$ cat src/rtl/instr_queue.sv
// instr_queue: circular FIFO of fetched {pc, instr} pairs between fetch and decode.
//
// The oldest entry is presented first-word-fall-through on pc_to_dc/instr_to_dc.
// A flush from the ROB discards every entry in one cycle.
//
// Ports:
//   clk               system clock, rising edge
//   rst               asynchronous active-low reset
//   valid_from_fetch  fetch offers {pc_from_fetch, instr_from_fetch} this cycle
//   pc_from_fetch     pc of the offered instruction
//   instr_from_fetch  raw instruction word
//   is_full_to_fetch  queue holds Depth entries; an offer now is dropped
//   rdy_from_dc       decoder consumes the head entry this cycle
//   clr_from_rob      flush: discard all entries (wins over push and pop)
//   is_empty_to_dc    queue holds no entries
//   pc_to_dc          pc of the head entry (0 when empty)
//   instr_to_dc       instruction word of the head entry (0 when empty)
//   cnt               current occupancy, 0..Depth
module instr_queue #(
    parameter int unsigned Depth     = 16,
    parameter int unsigned AddrWidth = 4
) (
    input  logic                 clk,
    input  logic                 rst,
    input  logic                 valid_from_fetch,
    input  logic [31:0]          pc_from_fetch,
    input  logic [31:0]          instr_from_fetch,
    output logic                 is_full_to_fetch,
    input  logic                 rdy_from_dc,
    input  logic                 clr_from_rob,
    output logic                 is_empty_to_dc,
    output logic [31:0]          pc_to_dc,
    output logic [31:0]          instr_to_dc,
    output logic [AddrWidth:0]   cnt
);

    localparam logic [AddrWidth:0] FullCnt = (AddrWidth + 1)'(Depth);

    logic [AddrWidth-1:0] head_q, head_d;
    logic [AddrWidth-1:0] tail_q, tail_d;
    logic [AddrWidth:0]   cnt_q, cnt_d;

    logic [31:0] pc_mem    [Depth];
    logic [31:0] instr_mem [Depth];

    logic empty, full, push, pop;

    // Flags come from the registered count only, so no input reaches them combinationally.
    assign empty = (cnt_q == '0);
    assign full  = (cnt_q == FullCnt);

    assign push = valid_from_fetch && !full;
    assign pop  = rdy_from_dc && !empty;

    always_comb begin
        head_d = head_q;
        tail_d = tail_q;
        cnt_d  = cnt_q;
        if (clr_from_rob) begin
            head_d = '0;
            tail_d = '0;
            cnt_d  = '0;
        end else begin
            if (push) begin
                tail_d = tail_q + 1'b1;
            end
            if (pop) begin
                head_d = head_q + 1'b1;
            end
            unique case ({push, pop})
                2'b10:   cnt_d = cnt_q + 1'b1;
                2'b01:   cnt_d = cnt_q - 1'b1;
                default: cnt_d = cnt_q;
            endcase
        end
    end

    always_ff @(posedge clk or negedge rst) begin
        if (!rst) begin
            head_q <= '0;
            tail_q <= '0;
            cnt_q  <= '0;
        end else begin
            head_q <= head_d;
            tail_q <= tail_d;
            cnt_q  <= cnt_d;
        end
    end

    // Storage is deliberately not reset; the head outputs are masked while empty.
    always_ff @(posedge clk) begin
        if (push && !clr_from_rob) begin
            pc_mem[tail_q]    <= pc_from_fetch;
            instr_mem[tail_q] <= instr_from_fetch;
        end
    end

    assign pc_to_dc         = empty ? 32'h0 : pc_mem[head_q];
    assign instr_to_dc      = empty ? 32'h0 : instr_mem[head_q];
    assign is_empty_to_dc   = empty;
    assign is_full_to_fetch = full;
    assign cnt              = cnt_q;

endmodule
$ cat config.mk
export PLATFORM = asap7
export DESIGN_NAME = instr_queue
export DESIGN_NICKNAME = d
export VERILOG_FILES = /design/src/rtl/instr_queue.sv
export SDC_FILE = /design/constraint.sdc
export NUM_CORES = 1
export LEC_CHECK = 0
export BUFFER_PORTS_ARGS = -buffer_cell BUFx2_ASAP7_75t_R
export CORE_MARGIN = 1
export CORE_UTILIZATION = 35
export CORNER = WC
export CTS_BUF_LIST = BUFx8_ASAP7_75t_R
export CTS_CLUSTER_DIAMETER = 25
export DETAILED_ROUTE_END_ITERATION = 8
export PLACE_DENSITY = 0.64
export SLEW_MARGIN = 20
export SYNTH_ARGS = -nofsm -noshare
export SYNTH_HDL_FRONTEND = slang
export SYNTH_SLANG_ARGS = --single-unit
$ cat constraint.sdc
# times in ps, capacitances in fF
create_clock -name clk -period 550 [get_ports clk]
set_input_delay 0 -clock clk [delete_from_list [all_inputs] [get_ports clk]]
set_output_delay 0 -clock clk [all_outputs]
set_load 2 [all_outputs]
[Word-level counts from Yosys, hierarchy flattened]
Memory sizes are Yosys's and may differ from the RTL's.
Cells that the tools add are included.
Operators by class
  reduce and logical (&&, ||, !) cells: 10
  add/subtract/negate cells: 4
  eq/ne operators: 3
  multiplexer cells: 10
Operators with widths (number)
  $mux 32: 2
  $mux 4: 4
  $pmux 5 s2: 1
  $add 4x1->4 const B: 2
  $add 5x1->5 const B: 1
  $eq 5x5->1 const B: 1
  $logic_not 5->1: 1
  $mux 5: 1
  $sub 5x1->5 const B: 1
  $reduce_bool 2->1: 2
  $logic_and 1x1->1: 3
  $logic_not 1->1: 3
  $reduce_bool 3->1: 1
  $eq 2x1->1 const B: 1
  $eq 2x2->1 const B: 1
  $mux 1: 2
Word-level totals
  register bits: 13
  input port bits: 69
  output and inout port bits: 71
  bits in writable memories: 1024
  memories: 2
  logic and storage cells: 32
Memory list
  instr_mem: depth 16, width 32, read ports 1, clocked after memory_dff 0, write ports 1, RTL line 44  | logic [31:0] instr_mem [Depth];
  pc_mem: depth 16, width 32, read ports 1, clocked after memory_dff 0, write ports 1, RTL line 43  | logic [31:0] pc_mem [Depth];

[Depth between registers and ports, before layout]
Gate-level depths: netlist (run 1).
  word-level depth: 6
  mapped depth: 11
  depth with buffers taken out: 10

[Worst setup path after synthesis (run 1)]
OpenSTA, ideal clock, no wires.
  path kind: reg2reg
  start: register cnt_q[1] (netlist: cnt[1])
  end: register cnt_q[2] (netlist: cnt[2])
  stages on the path, launching flop included: 11
  data arrival time: 558.4 ps
  buffers on the path: 2
  library setup time: 33.3 ps
  clock period less this slack: 591.6 ps
  slack: -41.6 ps
  path through: DFFASRHQNx1 -> AND4x1 -> BUFx6f -> OR2x2 -> AND3x1 -> INVx1 -> FAx1 -> FAx1 -> NAND2x1 -> OA211x2 -> BUFx2
Between the ends
  longest elaborated chain between the ends: 6
RTL lines
  start, declared: RTL line 41  | logic [AddrWidth:0] cnt_q, cnt_d;
  start signal, assigned: RTL line 86  | cnt_q <= cnt_d;
  $eq 5x5->1 or $logic_not 5->1 (tied branches): RTL line 50, 49
  $logic_not 1->1, on equally long branches: RTL line 52, 53
  $logic_and 1x1->1, on equally long branches: RTL line 52, 53
  $eq 2x1->1 or $eq 2x2->1 (tied branches): RTL line 70  | unique case ({push, pop})
  $pmux 5 s2: RTL line 70
  $mux 5: RTL line 59  | if (clr_from_rob) begin
Several ways; a longest one is shown, not always the timed one.
A chain may end at the register's enable or synchronous reset.

[Worst setup path after layout (run 1)]
  start: register head_q[0]
  end: output port pc_to_dc[25]
Between the ends
  longest elaborated chain between the ends: 2
RTL lines
  start, declared: RTL line 39  | logic [AddrWidth-1:0] head_q, head_d;
  start signal, assigned: RTL line 80  | head_q <= '0;
  start signal, assigned: RTL line 84  | head_q <= head_d;
  $mem_v2 16x32
  $mux 32: RTL line 98  | assign pc_to_dc = empty ? 32'h0 : pc_mem[head_q];
  end, declared: RTL line 32  | output logic [31:0] pc_to_dc,
Every way passes these cells.

==> flow_metrics.env, run 1 <==
export IMPL_layout_setup_ws_ps=-115.9
export IMPL_ant_nets=0
export IMPL_first_pass_iters=4
export IMPL_grt_pass1_vias=41656
export IMPL_setup_viol=67
export IMPL_path_cells="BUFx10, BUFx10, AND2x2, AO21x1, AOI22x1, AND3x1, AO21x1, BUFx2"
export IMPL_hp_class="input pin to register"
export IMPL_area_growth_pct=9.732
export IMPL_drt_iter0_markers=862
export IMPL_hold_viol=0
export IMPL_gp_congestion=0.5546
export IMPL_p_leak_nw=10240
export IMPL_p_per_area_nw_per_um2=8010
export IMPL_ys_ff_latch=1037
export IMPL_start_util=0.3534
export IMPL_cpPeakStageDelay_ps=99
export IMPL_fin_setup_tns_ps=-4725
export IMPL_ys_flop_type="DFFHQNx1"
export IMPL_wirelength_mm=16.44
export IMPL_dp_hpwl_mm=9.858
export IMPL_cap_violations=0
export IMPL_netlist_top_cells_count="1,075 x AO21x1, 1,024 x DFFHQNx1, 903 x NOR2x1"
export IMPL_worstPathMaxFanout=66
export IMPL_status="complete, but fails checks"
export IMPL_wl_per_cell_um=2.742
export IMPL_fin_crit_sh=1.211
export IMPL_critical_path_required_ps=550
export IMPL_startpoint_type="register"
export IMPL_dieWidth_um=46.36
export IMPL_fp_row_count=163
export IMPL_cts_tree="done"
export IMPL_skew_ps=12.46
export IMPL_max_clock_freq_mhz=1502
export IMPL_vias=46930
export IMPL_yosys_warnings=1
export IMPL_cts_max_level=4
export IMPL_vias_per_cell=7.828
export IMPL_worstMarginPinSlew_ps=215.3
export IMPL_die_h_um=46.36
export IMPL_antennaDiodeCount=0
export IMPL_dieArea_um2=2149
export IMPL_synthTopCellsByArea="DFFHQNx1 43%, AO21x1 14%, NOR2x1 11%, AND2x2 6.6%, AO21x2 5.0%"
export IMPL_min_path_cells=5
export IMPL_cts_root_buf="BUFx8"
export IMPL_io_buffers=139
export IMPL_final_max_slew_violation_count=0
export IMPL_reg2reg_depth=10
export IMPL_endpoint_kind="output pin"
export IMPL_drive_gt1_frac=0.3544
export IMPL_core_area_um2=1949
export IMPL_yosysTopAreaCell="DFFHQNx1"
export IMPL_clock_latency_ps=152
export IMPL_violations="negative setup slack"
export IMPL_synthCells=5133
export IMPL_async_flop_share=0.01254
export IMPL_multiInputGateArea_um2=340.0
export IMPL_synth_seq_area_share=0.4407
export IMPL_min_period_ps=665.9
export IMPL_synth_top_area_frac=0.4336
export IMPL_peakVddDrop_uv=2588
export IMPL_yosysMostFrequentCell="AO21x1"
export IMPL_synth_cell_area_um2=688.7
export IMPL_numClockSinks=1037
export IMPL_grt_ovfl_total=0
export IMPL_fillCellCount=9025
export IMPL_syn_avg_cell_area_um2=0.1342
export IMPL_nets=5578
export IMPL_crit_type="register to output pin"
export IMPL_ys_types=35
export IMPL_maxSlewHeadroom=0.3271
export IMPL_cts_max_path_buffers=3
export IMPL_clk_pin_slew_ps=22
export IMPL_grt_start_max_net_pins=67
export IMPL_drc=0
export IMPL_area_sequential_um2=303.5
export IMPL_cpMaxStageDelayCell="DFFASRHQNx1"
export IMPL_grt_pass1_wl_mm=24.30
export IMPL_cts_made_buffers=131
export IMPL_grt_usage=0.08898
export IMPL_num_io_pins=140
export IMPL_fin_hold_ws_ps=13.04
export IMPL_rsz0062_at_grt="true"
export IMPL_arrival_ps=666
final timing paths:
path	startpoint	to	slack (ps)
max reg2reg	cnt[0]$_DFFE_PN0P_	instr_mem[2][17]$_DFFE_PP_	-18
max in group asynchronous	rst	tail_q[1]$_DFFE_PN0P_	475
min in group asynchronous	rst	cnt[0]$_DFFE_PN0P_	33
min	instr_from_fetch[10]	instr_mem[5][10]$_DFFE_PP_	13
max	head_q[0]$_DFFE_PN0P_	pc_to_dc[25]	-116
min reg2reg	pc_mem[14][26]$_DFFE_PP_	pc_mem[14][26]$_DFFE_PP_	95
layout by cell type, fill, tap and decap left out, types with 13 or more instances in the layout:
| cell | Yosys | layout |
|---|---|---|
| AO21x1 | 1075 | 1059 |
| DFFHQNx1 | 1024 | 1024 |
| NOR2x1 | 903 | 902 |
| AND2x2 | 523 | 495 |
| BUFx2 | 304 | 484 |
| AO21x2 | 336 | 352 |
| NAND2x1 | 197 | 197 |
| OA21x2 | 193 | 193 |
| BUFx8 | 0 | 164 |
| AOI22x1 | 126 | 126 |
| AO22x1 | 130 | 123 |
| BUFx6f | 20 | 79 |
| AND3x1 | 72 | 70 |
| BUFx3 | 65 | 63 |
| INVx1 | 15 | 54 |
| BUFx12f | 39 | 33 |
| AND2x4 | 0 | 28 |
| BUFx5 | 8 | 15 |
| DFFASRHQNx1 | 13 | 13 |
| TIEHIx1 | 1 | 13 |
worst max-delay path: cells and delay by family (launching register included):
| family | cells | cell delay (ps) |
|---|---|---|
| buf+inv | 3 | 141 |
| compound gates | 3 | 86 |
| flops | 1 | 99 |
| simple gates | 2 | 120 |
registers in the layout, indices dropped and copies added (netlist names):
name       cells
instr_mem    512
cnt            5
head_q         4
tail_q         4
pc_mem       512
kinds of logic (layout without fill, tap and decap cells):
logic type	after synthesis	count (layout)	share of synthesized area
fa+ha+maj	2	2	0.0005928
flops	1037	1037	0.4407
other cells	1	13	0.00006351
buf+inv	493	935	0.06870
compound gates	1870	1870	0.2682
simple gates	1725	1725	0.2206
xor+xnor	5	5	0.001164
stage by stage:
| step | cells | setup slack (ps) | total power, mW | util | area [µm²] |
|---|---|---|---|---|---|
| 6_report | 5995 | -115.9 | 6.053 | 0.3878 | 755.7 |
| 5_1_grt | 5995 | -131.1 | 6.247 | 0.3878 | 755.7 |
| 4_1_cts | 5981 | -94.61 | 5.990 | 0.3846 | 749.5 |
| 3_5_place_dp | 5429 | 22.81 | 4.449 | 0.3527 | 687.4 |
| 3_3_place_gp | 5429 | 23.30 | 4.442 | 0.3527 | 687.4 |
| 2_1_floorplan | 5145 | -13.49 | 4.066 | - | 689.4 |
final cells by class:
class	instances	share of cell area
sequential	1037	0.4016
tie	13	0.0007524
multi-input combinational	3602	0.4499
clock buffer	161	0.03727
timing repair buffer	701	0.08905
tap	408	0.01574
timing repair inverter	3	0.0004244
clock inverter	52	0.003395
inverter	18	0.001813
routing by layer:
layer	vias to the layer above	track usage	wire length [µm]	part of all wire
M5	0	0.01270	255	0.016
M6	0	0	0	0
M3	2353	0.1731	7673	0.47
M1	17957	-	-	-
M2	26362	0.2276	7030	0.43
M4	258	0.02070	1482	0.090
M7	-	0	0	0
report_power, final:
group / total, mW / internal, mW / switching (mW) / leakage, nW
logic: 2.16 / 1.15 / 0.999 / 6290
clock network: 1.42 / 0.788 / 0.628 / 557
registers: 2.48 / 2.28 / 0.195 / 3390
total: 6.05 / 4.22 / 1.82 / 10200
what timing repair did:
item | 4_1_cts | 5_1_grt
resized for setup | 182 | 123
pin swaps | 4 | 17
hold endpoints to repair | 1050 | 0
setup buffers | 5 | 6
cloned | 14 | 8
endpoints found under the setup margin | 64 | 119
hold buffers | 320 | 0
Note: power is estimated with default switching activity, not from simulation.
==> inputs of run 2 (changes only) <==
ABC_AREA = 1   (was not set)
==> run 2 against run 1 <==
  * The flow still finishes with violations (negative setup slack)
  * Flip-flop and latch count stayed put
  * Count of clock-buffer cells in the layout is 1 higher
  * Combinational power up 30%
  * Critical path depth shrank 1
  * Worst setup slack improved by 62 ps
  * First-iteration DRC count is 31% lower
  * Sequential power about the same
  * Global-route usage decreased by 0.26 points
  * Final area rose by 13%
  * Largest cell class unchanged
==> flow_metrics.env, run 2 <==
export IMPL_status="complete, but fails checks"
export IMPL_violations="negative setup slack"
export IMPL_synth_compound_area_frac=0.3195
export IMPL_numClockSinks=1037
export IMPL_nets=5983
export IMPL_grt_start_max_net_pins=70
export IMPL_synth_seq_area_share=0.3901
export IMPL_dp_hpwl_mm=11.11
export IMPL_async_flop_share=0.01254
export IMPL_wirelength_mm=17.78
export IMPL_synth_cell_area_um2=778.0
export IMPL_setup_viol=64
export IMPL_peakVddDrop_uv=4100
export IMPL_grt_usage=0.08643
export IMPL_yosysTopAreaCell="DFFHQNx1"
export IMPL_core_area_um2=2212
export IMPL_min_path_cells=7
export IMPL_hold_viol=0
export IMPL_syn_avg_cell_area_um2=0.1413
export IMPL_reg2reg_depth=12
export IMPL_worstPathMaxFanout=28
export IMPL_cpMaxStageDelayCell="DFFASRHQNx1"
export IMPL_synth_top_area_frac=0.3838
export IMPL_worstMarginPinSlew_ps=238.6
export IMPL_routed_wl_m4_mm=1.411
export IMPL_cts_tree="done"
export IMPL_min_period_ps=603.8
export IMPL_p_leak_nw=12090
export IMPL_synth_fa_ha_area_frac=0.0005247
export IMPL_cts_made_buffers=132
export IMPL_dieArea_um2=2415
export IMPL_drt_iter0_markers=598
export IMPL_cts_max_path_buffers=3
export IMPL_io_buffers=139
export IMPL_fin_crit_sh=1.098
export IMPL_r2r_start="cnt[0]$_DFFE_PN0P_"
export IMPL_wl_m3_mm=8.717
export IMPL_synthCells=5506
export IMPL_cts_root_buf="BUFx8"
export IMPL_clock_latency_ps=151
export IMPL_r2r_end="pc_mem[14][24]$_DFFE_PP_"
export IMPL_fin_hold_ws_ps=14.02
export IMPL_critical_path_required_ps=550
export IMPL_maxSlewHeadroom=0.2543
export IMPL_vias_per_cell=7.776
export IMPL_skew_ps=10.49
export IMPL_gp_congestion=0.5413
export IMPL_layout_common_cells="1,156 x OAI21x1, 1,024 x DFFHQNx1, 824 x NAND2x1, 519 x NOR2x1, 514 x OA21x2"
export IMPL_die_h_um=49.15
export IMPL_vias=50094
export IMPL_wl_m2_mm=7.349
export IMPL_endpoint_kind="output pin"
export IMPL_first_pass_iters=4
export IMPL_yosysMostFrequentCell="OAI21x1"
export IMPL_netlist_top_cells_count="1,156 x OAI21x1, 1,024 x DFFHQNx1, 825 x NAND2x1"
export IMPL_final_common_cell="OAI21x1"
export IMPL_path_cells="AND2x4, NAND2x2, BUFx2, NOR2x1, BUFx10, AOI21x1, BUFx3"
export IMPL_cts_max_level=4
export IMPL_synth_comb_area_leader="compound AO/OA/AOI/OAI gates"
export IMPL_yosys_warnings=1
export IMPL_start_util=0.3517
export IMPL_r2r_slack_ps=20
export IMPL_dpl_cell_count=5861
export IMPL_ant_nets=0
export IMPL_hp_start="clr_from_rob"
export IMPL_drc=0
export IMPL_yosys_area_share_simple=0.1990
export IMPL_p_per_area_nw_per_um2=7892
export IMPL_ys_types=27
export IMPL_cp_startpoint="cnt[1]$_DFFE_PN0P_"
export IMPL_critical_path_endpoint="instr_to_dc[5]"
export IMPL_synthTopCellsByArea="DFFHQNx1 38%, OAI21x1 17%, NAND2x1 9.3%, OA21x2 6.7%, NOR2x1 5.9%"
export IMPL_grt_ovfl_total=0
export IMPL_area_growth_pct=9.297
export IMPL_synth_xor_area_share=0.0002061
export IMPL_place_ws_ps=15.76
export IMPL_final_max_slew_violation_count=0
export IMPL_fp_row_count=174
export IMPL_crit_type="register to output pin"
export IMPL_startpoint_type="register"
export IMPL_drive_gt1_frac=0.2989
export IMPL_fin_cells=6442
export IMPL_power_total_mw=6.711
export IMPL_arrival_ps=604
export IMPL_hp_class="input pin to register"
export IMPL_dieWidth_um=49.15
export IMPL_ys_ff_latch=1037
export IMPL_antennaDiodeCount=0
export IMPL_grt_pass1_wl_mm=26.28
export IMPL_cap_violations=0
export IMPL_wl_per_cell_um=2.760
export IMPL_grt_pass1_vias=44802
export IMPL_layout_setup_ws_ps=-53.85
export IMPL_ys_flop_type="DFFHQNx1"
export IMPL_clk_pin_slew_ps=22
export IMPL_num_io_pins=140
export IMPL_max_clock_freq_mhz=1656
export IMPL_rsz0062_at_grt="true"
export IMPL_cpPeakStageDelay_ps=107
run 2: cell count changes after synthesis, moves of 130 or more:
cell,before,now
NAND2x1,197,825
OA21x2,193,514
AO21x1,1075,261
NAND2x2,1,223
AO22x1,130,0
NOR2x1,903,524
AOI21x1,3,326
AND2x2,523,6
AO21x2,336,0
OAI21x1,2,1156
run 2: worst min path at each step:
| stage | endpoint | slack (ps) |
|---|---|---|
| 2_1_floorplan | cnt[0]$_DFFE_PN0P_ | -28 |
| 3_3_place_gp | cnt[2]$_DFFE_PN0P_ | 19 |
| 3_5_place_dp | cnt[2]$_DFFE_PN0P_ | 20 |
| 4_1_cts | instr_mem[14][23]$_DFFE_PP_ | 0.09 |
| 5_1_grt | pc_mem[13][17]$_DFFE_PP_ | 2 |
| 6_report | head_q[3]$_DFFE_PN0P_ | 14 |
run 2: kinds of logic after synthesis:
| group | after synthesis |
|---|---|
| compound gates | 2260 |
| simple gates | 1607 |
| flops | 1037 |
| buf+inv | 598 |
| fa+ha+maj | 2 |
| xor+xnor | 1 |
| other cells | 1 |
run 2: through the flow:
step / cell area, µm² / util / setup TNS, ps
after floorplan: 778.6 / - / -1.650
after global placement: 771.9 / 0.3489 / 0
after detailed placement: 771.9 / 0.3489 / 0
after CTS: 843.1 / 0.3811 / -3450
after global routing: 850.3 / 0.3844 / -4982
final: 850.3 / 0.3844 / -2627
run 2: what timing repair did:
action                     in CTS  in global routing
pin swaps                      46                 33
hold buffers                  237                  0
gates resized for setup       373                 57
gates cloned                   44                 13
hold endpoints to repair     1050                  0
setup endpoints to repair      65                251
setup buffers                  23                 34
run 2: layer usage:
| layer | up-vias | global-route usage |
|---|---|---|
| M3 | 2172 | 0.1748 |
| M4 | 271 | 0.01735 |
| M6 | 0 | 0 |
| M1 | 19082 | - |
| M5 | 2 | 0.01307 |
| M2 | 28567 | 0.2150 |
| M7 | - | 0 |
run 2: where the power goes:
part           switching, mW  total (mW)  leakage [nW]  internal (mW)
clock                  0.646        1.45           573          0.799
combinational           1.45        2.80          8120           1.34
sequential             0.217        2.46          3400           2.24
total                   2.31        6.71         12100           4.39
run 2: critical path, delay by kind of cell (launching register included):
kind | cells | cell delay (ps)
AND/OR/NAND/NOR | 3 | 89
buffers and inverters | 3 | 136
AO/OA/AOI/OAI | 1 | 73
flip-flops | 1 | 107
run 2: final cells by class:
cell class / instances / area [µm²]
clock buffers: 162 / 28.34
clock inverters: 66 / 3.514
fillers: 10255 / 1362
inverters: 24 / 1.356
multi-input cells: 3870 / 404.3
flip-flops and latches: 1037 / 303.5
well taps: 436 / 12.71
tie cells: 13 / 0.5686
repair buffers: 833 / 95.94
repair inverters: 1 / 0.08748
